<file path="src/rtl/mem_arbiter_if.sv">
// Bundle of fetch-port, data-port and RAM-side signals around the unified memory arbiter.
// The master modport is the arbiter's view; the slave modport is the CPU/RAM side.
interface mem_arbiter_if #(
  parameter int ADDR_W = 32,
  parameter int DATA_W = 32
);
  logic              iREN;
  logic [ADDR_W-1:0] iaddr;
  logic              iwait;
  logic [DATA_W-1:0] iload;

  logic              dREN;
  logic              dWEN;
  logic [ADDR_W-1:0] daddr;
  logic [DATA_W-1:0] dstore;
  logic              dwait;
  logic [DATA_W-1:0] dload;

  logic              ramREN;
  logic              ramWEN;
  logic [ADDR_W-1:0] ramaddr;
  logic [DATA_W-1:0] ramstore;
  logic [DATA_W-1:0] ramload;
  logic              ram_ready;

  logic              err;

  modport master (
    input  iREN, iaddr, dREN, dWEN, daddr, dstore, ramload, ram_ready,
    output iwait, iload, dwait, dload, ramREN, ramWEN, ramaddr, ramstore, err
  );

  modport slave (
    output iREN, iaddr, dREN, dWEN, daddr, dstore, ramload, ram_ready,
    input  iwait, iload, dwait, dload, ramREN, ramWEN, ramaddr, ramstore, err
  );
endinterface

</file>
<file path="src/rtl/mem_arbiter.sv">
// Arbitrates the single-port unified RAM between instruction fetch and data accesses,
// data-first with a streak limit, plus a per-access watchdog that latches a fatal error.
module mem_arbiter #(
  parameter int ADDR_W      = 32,
  parameter int DATA_W      = 32,
  parameter int MAX_DSTREAK = 4,
  parameter int TIMEOUT     = 255
) (
  input  logic         CLK,
  input  logic         nRST,
  mem_arbiter_if.master bus
);

  localparam int SW = $clog2(MAX_DSTREAK + 1);
  localparam int WW = $clog2(TIMEOUT + 1);
  localparam logic [SW-1:0] STREAK_MAX = SW'(MAX_DSTREAK);
  localparam logic [WW-1:0] WDOG_MAX   = WW'(TIMEOUT);

  typedef enum logic [1:0] {
    IDLE  = 2'd0,
    IACC  = 2'd1,
    DACC  = 2'd2,
    ERROR = 2'd3
  } state_t;

  state_t        state_q, state_d;
  logic [SW-1:0] streak_q, streak_d;
  logic [WW-1:0] wdog_q, wdog_d;

  logic              dreq;
  logic              ren, wen;
  logic [ADDR_W-1:0] addr;
  logic [DATA_W-1:0] store;
  logic              iwait, dwait;
  logic [DATA_W-1:0] iload, dload;

  assign dreq = bus.dREN | bus.dWEN;

  always_ff @(posedge CLK or negedge nRST) begin
    if (!nRST) begin
      state_q  <= IDLE;
      streak_q <= '0;
      wdog_q   <= '0;
    end else begin
      state_q  <= state_d;
      streak_q <= streak_d;
      wdog_q   <= wdog_d;
    end
  end

  always_comb begin
    state_d  = state_q;
    streak_d = streak_q;
    wdog_d   = wdog_q;
    ren      = 1'b0;
    wen      = 1'b0;
    addr     = '0;
    store    = '0;
    iwait    = bus.iREN;
    dwait    = dreq;
    iload    = '0;
    dload    = '0;

    unique case (state_q)
      IDLE: begin
        // Data wins unless it has already starved a pending fetch for the full streak.
        if (dreq && !(bus.iREN && (streak_q == STREAK_MAX))) begin
          state_d = DACC;
          wdog_d  = '0;
          if (!bus.iREN)
            streak_d = '0;
          else if (streak_q != STREAK_MAX)
            streak_d = streak_q + SW'(1);
        end else if (bus.iREN) begin
          state_d  = IACC;
          wdog_d   = '0;
          streak_d = '0;
        end
      end

      IACC: begin
        if (!bus.iREN) begin
          state_d = IDLE;
        end else begin
          ren  = 1'b1;
          addr = bus.iaddr;
          if (bus.ram_ready) begin
            iwait   = 1'b0;
            iload   = bus.ramload;
            state_d = IDLE;
          end else begin
            wdog_d = wdog_q + WW'(1);
            if (wdog_d == WDOG_MAX)
              state_d = ERROR;
          end
        end
      end

      DACC: begin
        if (!dreq) begin
          state_d = IDLE;
        end else begin
          addr = bus.daddr;
          // A write request overrides a simultaneous read request.
          if (bus.dWEN) begin
            wen   = 1'b1;
            store = bus.dstore;
          end else begin
            ren = 1'b1;
          end
          if (bus.ram_ready) begin
            dwait   = 1'b0;
            dload   = bus.ramload;
            state_d = IDLE;
          end else begin
            wdog_d = wdog_q + WW'(1);
            if (wdog_d == WDOG_MAX)
              state_d = ERROR;
          end
        end
      end

      ERROR: begin
        state_d = ERROR;
      end

      default: begin
        state_d = IDLE;
      end
    endcase
  end

  assign bus.ramREN   = ren;
  assign bus.ramWEN   = wen;
  assign bus.ramaddr  = addr;
  assign bus.ramstore = store;
  assign bus.iwait    = iwait;
  assign bus.dwait    = dwait;
  assign bus.iload    = iload;
  assign bus.dload    = dload;
  assign bus.err      = (state_q == ERROR);

endmodule

</file>
<file path="src/flat_wrapper.sv">
// flat-port wrapper written by rule: the top's interface ports become plain ports
module mem_arbiter_flat 
#(
  parameter int ADDR_W      = 32,
  parameter int DATA_W      = 32,
  parameter int MAX_DSTREAK = 4,
  parameter int TIMEOUT     = 255
)
  (CLK, nRST, bus_iREN, bus_iaddr, bus_dREN, bus_dWEN, bus_daddr, bus_dstore, bus_ramload, bus_ram_ready, bus_iwait, bus_iload, bus_dwait, bus_dload, bus_ramREN, bus_ramWEN, bus_ramaddr, bus_ramstore, bus_err);
  mem_arbiter_if #(.ADDR_W(ADDR_W), .DATA_W(DATA_W)) bus_i ();
  input  logic CLK;
  input  logic nRST;
  input wire logic [$bits(bus_i.iREN)-1:0] bus_iREN;
  input wire logic [$bits(bus_i.iaddr)-1:0] bus_iaddr;
  input wire logic [$bits(bus_i.dREN)-1:0] bus_dREN;
  input wire logic [$bits(bus_i.dWEN)-1:0] bus_dWEN;
  input wire logic [$bits(bus_i.daddr)-1:0] bus_daddr;
  input wire logic [$bits(bus_i.dstore)-1:0] bus_dstore;
  input wire logic [$bits(bus_i.ramload)-1:0] bus_ramload;
  input wire logic [$bits(bus_i.ram_ready)-1:0] bus_ram_ready;
  output wire logic [$bits(bus_i.iwait)-1:0] bus_iwait;
  output wire logic [$bits(bus_i.iload)-1:0] bus_iload;
  output wire logic [$bits(bus_i.dwait)-1:0] bus_dwait;
  output wire logic [$bits(bus_i.dload)-1:0] bus_dload;
  output wire logic [$bits(bus_i.ramREN)-1:0] bus_ramREN;
  output wire logic [$bits(bus_i.ramWEN)-1:0] bus_ramWEN;
  output wire logic [$bits(bus_i.ramaddr)-1:0] bus_ramaddr;
  output wire logic [$bits(bus_i.ramstore)-1:0] bus_ramstore;
  output wire logic [$bits(bus_i.err)-1:0] bus_err;
  assign bus_i.iREN = bus_iREN;
  assign bus_i.iaddr = bus_iaddr;
  assign bus_i.dREN = bus_dREN;
  assign bus_i.dWEN = bus_dWEN;
  assign bus_i.daddr = bus_daddr;
  assign bus_i.dstore = bus_dstore;
  assign bus_i.ramload = bus_ramload;
  assign bus_i.ram_ready = bus_ram_ready;
  assign bus_iwait = bus_i.iwait;
  assign bus_iload = bus_i.iload;
  assign bus_dwait = bus_i.dwait;
  assign bus_dload = bus_i.dload;
  assign bus_ramREN = bus_i.ramREN;
  assign bus_ramWEN = bus_i.ramWEN;
  assign bus_ramaddr = bus_i.ramaddr;
  assign bus_ramstore = bus_i.ramstore;
  assign bus_err = bus_i.err;
  mem_arbiter #(.ADDR_W(ADDR_W), .DATA_W(DATA_W), .MAX_DSTREAK(MAX_DSTREAK), .TIMEOUT(TIMEOUT)) u_core (.CLK(CLK), .nRST(nRST), .bus(bus_i));
endmodule
</file>
<file path="config.mk">
export PLATFORM = ihp-sg13g2
export DESIGN_NAME = mem_arbiter_flat
export DESIGN_NICKNAME = d
export VERILOG_FILES = /design/src/rtl/mem_arbiter_if.sv /design/src/rtl/mem_arbiter.sv /design/src/flat_wrapper.sv
export SDC_FILE = /design/constraint.sdc
export NUM_CORES = 1
export LEC_CHECK = 0
export ABC_AREA = 1
export ABC_CLOCK_PERIOD_IN_PS = 900
export BUFFER_PORTS_ARGS = -buffer_cell sg13g2_buf_2
export CORE_MARGIN = 35
export CORE_UTILIZATION = 32
export CTS_CLUSTER_DIAMETER = 50
export CTS_CLUSTER_SIZE = 5
export DETAILED_ROUTE_END_ITERATION = 10
export GPL_ROUTABILITY_DRIVEN = 0
export PLACE_DENSITY_LB_ADDON = 0.15
export SLEW_MARGIN = 20
export SYNTH_ARGS = -nofsm -noshare
export SYNTH_HDL_FRONTEND = slang
export SYNTH_SLANG_ARGS = --single-unit
export TNS_END_PERCENT = 50
</file>
<file path="constraint.sdc">
create_clock -name CLK -period 0.9 [get_ports CLK]
set_input_delay 0.09 -clock CLK [delete_from_list [all_inputs] [get_ports CLK]]
set_output_delay 0.09 -clock CLK [all_outputs]
set_load 0.005 [all_outputs]
</file>
==> out/metrics.cfg, run 1 <==
[global_routing]
grtUsagemetal4_pct=0.228
grt_max_degree=9
gr-usage-metal3_pct=13.2
grt_overflow=0
grt.busiest_layer=Metal2
grtUsagemetal2_pct=23.1
grt_pass1_vias=3201
antenna_found_initial=0
grt_use_total_pct=8.87
grt_pass1_wl_mm=27.4

[die]
initial_core_util_pct=33.3
fp-row-count=26
io_pins=267
core_um2=10000
taps=0
fp.dieH_um=172
die-area_um2=29600
fp.dieW_um=172

[critical_path]
r2r_setup_slack_ns=-0.25
r2r_start=u_core.state_q[1]
criticalPathCategory=reg -> out
endpoint_kind=primary output
setup.worst_path.start_class=register
crit_arrival_ns=1.07
cp_data_required_time_ns=0.81
timing.rr.end=u_core.wdog_q[4]
rr_worst_depth=8
critPathMaxFanout=8

[clock_tree]
cts_tree=done
root_buffer=buf_4
cts-buffers-inserted=3
clockBufferDepth=2
clk_latency_ns=0.17
htreeDepth=1
numClockSinks=13
clk_pin_slew_ns=0.05
hold_buffers=0

[run_status]
violations=negative setup slack
outcome=finished, violations left

[drt]
wl_mm=22.0
drt_first_iter_violations=299
wl_metal4_um=611
via_count=3577
ant_nets=0
wl_metal2_mm=12.3
first_pass_iters=5
viasPerCell=5.16
drc=0
wl_per_cell_um=31.7
metal3_length_mm=9.09

[layout]
layout_commonest_cell=buf_2
layout_common_cells=buf_2 (285), inv_1 (78), nor3_2 (57), buf_1 (43), o21ai_1 (37)
fin_cells=693
fin_nets=828
area_growth_pct=121
final_layout_size_suffix_gt1_share_pct=62.2
final_core_util_pct=73.6
antenna_cells=0

[job]
max_cap_violations=0

[timing]
layout_min_cycle_time_ns=1.16
relSlewSlack_pct=90.8
min_period_over_period_pct=129
fin_ws_ns=-0.260
drv_slew=0
finalHoldViolations=0
drv_fanout=0
rsz0062_at_grt=yes
worst_pin_slew_ns=0.232
setup_viol=145
clock_skew_ns=0.00267
maxClockFrequency_mhz=862

[pwr]
p_leak_nw=230
vdd_drop_max_mv=9.85
power_density_nw_per_um2=746

[min_path]
hp-class=in -> async

[yosys]
synth_warnings=1
synth.ff_latch_count=13
synthCells=357
synth_nets=491
ys_seq_area_share_pct=19.1
synth_cell_type_count=19
avgSynthCellArea_um2=9.34
syn_area_um2=3330

[place]
dp_hpwl_mm=18.9
io_buffers=266
dp_cells=677

## through the flow
step | TNS, ns | setup slack, ns | hold WS [ns] | power [W] | cell area, um^2
2_1_floorplan | 0 | 0.0193 | 0.187 | 0.00233 | 3330
3_3_place_gp | -5.26 | -0.0820 | 0.288 | 0.00404 | 6240
3_5_place_dp | -11.94 | -0.151 | 0.295 | 0.00410 | 6240
4_1_cts | -29.49 | -0.263 | 0.150 | 0.00497 | 6930
5_1_grt | -40.35 | -0.347 | 0.146 | 0.00584 | 7360
6_report | -28.91 | -0.260 | 0.147 | 0.00549 | 7360
## report_power, final
group	total (W)	internal, W	switching [W]
registers	0.00109	0.00102	0.0000714
clock network	0.000239	0.000126	0.000113
logic	0.00416	0.00211	0.00205
## worst max-delay path: stages (launching register included)
cell      delay, ns
dfrbpq_2       0.21
inv_4          0.03
nor2_2         0.07
inv_2          0.04
nor2_2         0.13
buf_8          0.13
buf_1          0.08
nand2_1        0.05
o21ai_1        0.05
buf_2          0.11
## worst max path at each step
stage	slack (ns)	startpoint	cells past startpoint	end
after CTS	-0.26	u_core.state_q[1]	9	bus_ramaddr[4]
after global placement	-0.08	u_core.state_q[1]	9	bus_ramaddr[6]
after detailed placement	-0.15	u_core.state_q[1]	9	bus_ramaddr[4]
final	-0.26	u_core.state_q[1]	9	bus_ramaddr[10]
after floorplan	0.02	u_core.state_q[0]	7	u_core.wdog_q[7]
after global routing	-0.35	u_core.state_q[1]	9	bus_ramaddr[29]
## synth_stat cells
cell	instances	share of area, %
nor3_1	71	19
nor4_1	1	0.33
nor2_1	20	4.4
nand3_1	4	1.1
nand2_1	51	11
o21ai_1	37	10
buf_1	8	1.7
dfrbpq_1	13	19
xor2_1	1	0.44
nand2_2	1	0.33
nor2b_1	34	9.3
a21oi_1	12	3.3
nand3b_1	1	0.38
buf_2	14	3.8
inv_2	1	0.22
and3_1	1	0.38
nand2b_1	1	0.27
nor2_2	3	0.98
inv_1	83	14
## cells by family after synthesis
group	count (synthesis)	share of synthesized area [%]
simple gates	188	47.8
buf+inv	106	19.3
compound gates	49	13.3
flops	13	19.1
xor+xnor	1	0.435
## repair_timing
| action | CTS | global route |
|---|---|---|
| pin swaps | 5 | 9 |
| gates resized for setup | 91 | 74 |
| setup endpoints to repair | 143 | 145 |
| setup buffers | 13 | 2 |
| gates cloned | 0 | 0 |
## state kept, by name, indices dropped and copies added (netlist names)
register,count
u_core.wdog_q,8
u_core.state_q,2
u_core.streak_q,3
## routing by layer
metal | vias to the layer above | share of wire (%)
Metal5 | - | 0
Metal4 | 0 | 2.8
Metal3 | 100 | 41
Metal2 | 1692 | 56
Metal1 | 1785 | -
## cell type report
cell class                 count  area (um^2)
clock buffer                   3         43.5
clock inverter                 1         5.44
fill                         502         2640
inverter                      84          484
multi-input combinational    238         2650
sequential                    13          640
timing repair buffer         354         3540
(Power assumes the default switching activity.)
==> run 2, diff against run 1 <==
- CAP_MARGIN: default -> 20
- GPL_TIMING_DRIVEN: default -> 0
- TNS_END_PERCENT: 50 -> 10
==> out/metrics.cfg, run 2 (same netlist as run 1, synthesis figures left out) <==
[layout]
antenna_cells=0  ; unchanged
area_growth_pct=127  ; was 121%
largest_register_ffs=8  ; unchanged
layout_common_cells=buf_2 (281), inv_1 (79), nor3_2 (63), o21ai_1 (37), buf_1 (29)  ; was buf_2 (285), inv_1 (78), nor3_2 (57), buf_1 (43), o21ai_1 (37)
reg_top3=u_core.wdog_q (8), u_core.streak_q (3), u_core.state_q (2)  ; unchanged
fillers=485  ; was 502
layout_commonest_cell=buf_2  ; unchanged
final_layout_size_suffix_gt1_share_pct=64.1  ; was 62.2%
fin_cells=676  ; was 693
largest-register=u_core.wdog_q  ; unchanged
fin_nets=811  ; was 828

[die]
fp.dieW_um=172  ; unchanged
die-area_um2=29600  ; unchanged
io_pins=267  ; unchanged
fp.dieH_um=172  ; unchanged
initial_core_util_pct=33.3  ; unchanged
fp-row-count=26  ; unchanged
core_um2=10000  ; unchanged
taps=0  ; unchanged

[clock_tree]
clockBufferDepth=2  ; unchanged
root_buffer=buf_4  ; unchanged
numClockSinks=13  ; unchanged
hold_buffers=0  ; unchanged
cts-buffers-inserted=3  ; unchanged
cts_tree=done  ; unchanged
clk_latency_ns=0.18  ; was 0.17 ns
htreeDepth=1  ; unchanged
clk_pin_slew_ns=0.05  ; about the same

[timing]
fin_ws_ns=-0.304  ; was -0.260 ns
layout_min_cycle_time_ns=1.20  ; was 1.16 ns
hold_ws_ns=0.216  ; was 0.147 ns
worst_pin_slew_ns=0.253  ; was 0.232 ns
drv_fanout=0  ; unchanged
setup_viol=141  ; was 145
drv_slew=0  ; unchanged
min_period_over_period_pct=134  ; was 129%
rsz0062_at_grt=yes  ; unchanged
maxClockFrequency_mhz=831  ; was 862 MHz
relSlewSlack_pct=89.9  ; was 90.8%
finalHoldViolations=0  ; unchanged
clock_skew_ns=0.00153  ; was 0.00267 ns

[drt]
wl_mm=22.4  ; was 22.0 mm
via_count=3510  ; was 3577
viasPerCell=5.19  ; was 5.16
first_pass_iters=4  ; was 5
drc=0  ; unchanged
ant_nets=0  ; unchanged
drt_first_iter_violations=240  ; was 299
wl_per_cell_um=33.1  ; was 31.7 um

[global_routing]
grt_max_degree=9  ; unchanged
grt_overflow=0  ; unchanged
grt_pass1_vias=3260  ; was 3201
grt_use_total_pct=9.36  ; was 8.87%
grt_pass1_wl_mm=28.9  ; was 27.4 mm
antenna_found_initial=0  ; unchanged

[min_path]
hp-class=in -> reg  ; was in -> async
worstHoldStart=bus_ram_ready

[pwr]
p_leak_nw=224  ; was 230 nW
p_int_w=0.00338  ; was 0.00325 W
switching_share_pct=39.9  ; was 40.8%
switching_power_w=0.00225  ; was 0.00224 W
power_density_nw_per_um2=746  ; about the same
vdd_drop_max_mv=11.3  ; was 9.85 mV
p_comb_share_pct=75.7  ; was 75.8%
p_seq_share_pct=19.8  ; was 19.9%
power_frac_clock_pct=4.4  ; about the same

[critical_path]
critical_path.cell_chain=inv_4 -> nor2_2 -> inv_2 -> nor2_2 -> buf_2 -> buf_8 -> nand2_1 -> o21ai_1 -> buf_2  ; was inv_4 -> nor2_2 -> inv_2 -> nor2_2 -> buf_8 -> buf_1 -> nand2_1 -> o21ai_1 -> buf_2
critPathMaxFanout=8  ; unchanged
r2r_start=u_core.state_q[1]  ; unchanged
crit_path_max_incr_delay_ns=0.22  ; was 0.21 ns
cp_data_required_time_ns=0.81  ; about the same
startpoint=u_core.state_q[1]  ; unchanged
crit_buf_inv=5  ; unchanged
cpMaxStageDelayCell=dfrbpq_2  ; unchanged
endpoint_kind=primary output  ; unchanged
setup.worst_path.start_class=register  ; unchanged
criticalPathCategory=reg -> out  ; unchanged
crit_arrival_ns=1.11  ; was 1.07 ns
worst_path_dominant_cell_family=buffers and inverters  ; unchanged

[run_status]
violations=negative setup slack  ; unchanged
outcome=finished, violations left  ; unchanged

[job]
max_cap_violations=0  ; unchanged

[place]
io_buffers=266  ; unchanged
dp_hpwl_mm=19.2  ; was 18.9 mm
dp_slack_ns=-0.451  ; was -0.151 ns
dp_cells=648  ; was 677

run 2: stage by stage:
stage / power (W) / TNS, ns / utilization, % / cell area [um^2]
floorplan: 0.00233 / 0 / - / 3330
detailed placement: 0.00378 / -39.04 / 59.3 / 5930
global placement: 0.00364 / -20.59 / 57.5 / 5750
CTS: 0.00515 / -33.60 / 72.2 / 7220
finish: 0.00563 / -32.06 / 75.5 / 7550
global route: 0.00598 / -42.96 / 75.5 / 7550
run 2: final timing paths:
check | end | slack [ns] | cells after the start
setup / recovery | bus_ramaddr[5] | -0.30 | 9
hold reg to reg | u_core.wdog_q[2] | 0.31 | 2
max in group asynchronous | u_core.state_q[0] | 0.55 | 2
min in group asynchronous | u_core.wdog_q[2] | 0.26 | 2
hold / removal | u_core.wdog_q[5] | 0.22 | 3
setup reg to reg | u_core.wdog_q[4] | -0.24 | 9
run 2: layout make-up:
class | count | area (um^2) | area share, %
plain buffers | 22 | 419 | 5.55
clock buffers | 3 | 43.5 | 0.577
clock inverters | 1 | 5.44 | 0.0721
inverters | 84 | 479 | 6.34
multi-input cells | 238 | 2680 | 35.5
flip-flops and latches | 13 | 640 | 8.48
repair buffers | 315 | 3280 | 43.5
run 2: power groups by stage:
stage	logic, W	clock network (W)	registers (W)
finish	0.00427	0.000250	0.00112
global route	0.00457	0.000284	0.00113
CTS	0.00377	0.000263	0.00112
detailed placement	0.00266	0	0.00112
global placement	0.00253	0	0.00111
floorplan	0.00123	0	0.00109
run 2: what timing repair did:
| item | 4_1_cts | 5_1_grt |
|---|---|---|
| setup buffers | 18 | 10 |
| pin swaps | 6 | 10 |
| resized for setup | 151 | 49 |
| endpoints found under the setup margin | 142 | 142 |
run 2: layer usage:
| metal | track usage (%) | wire [um] |
|---|---|---|
| Metal4 | 0 | 741 |
| Metal5 | 0 | 0 |
| Metal2 | 24.9 | 12300 |
| Metal3 | 13.8 | 9320 |
run 2: worst register-to-register path: stages, from the launching register on:
cell and delay (ns):
dfrbpq_2 0.21, buf_1 0.07, buf_2 0.07, xor2_1 0.10, nand2_1 0.05, o21ai_1 0.13, nor2_2 0.13, buf_2 0.12
nand3b_1 0.08, o21ai_1 0.04
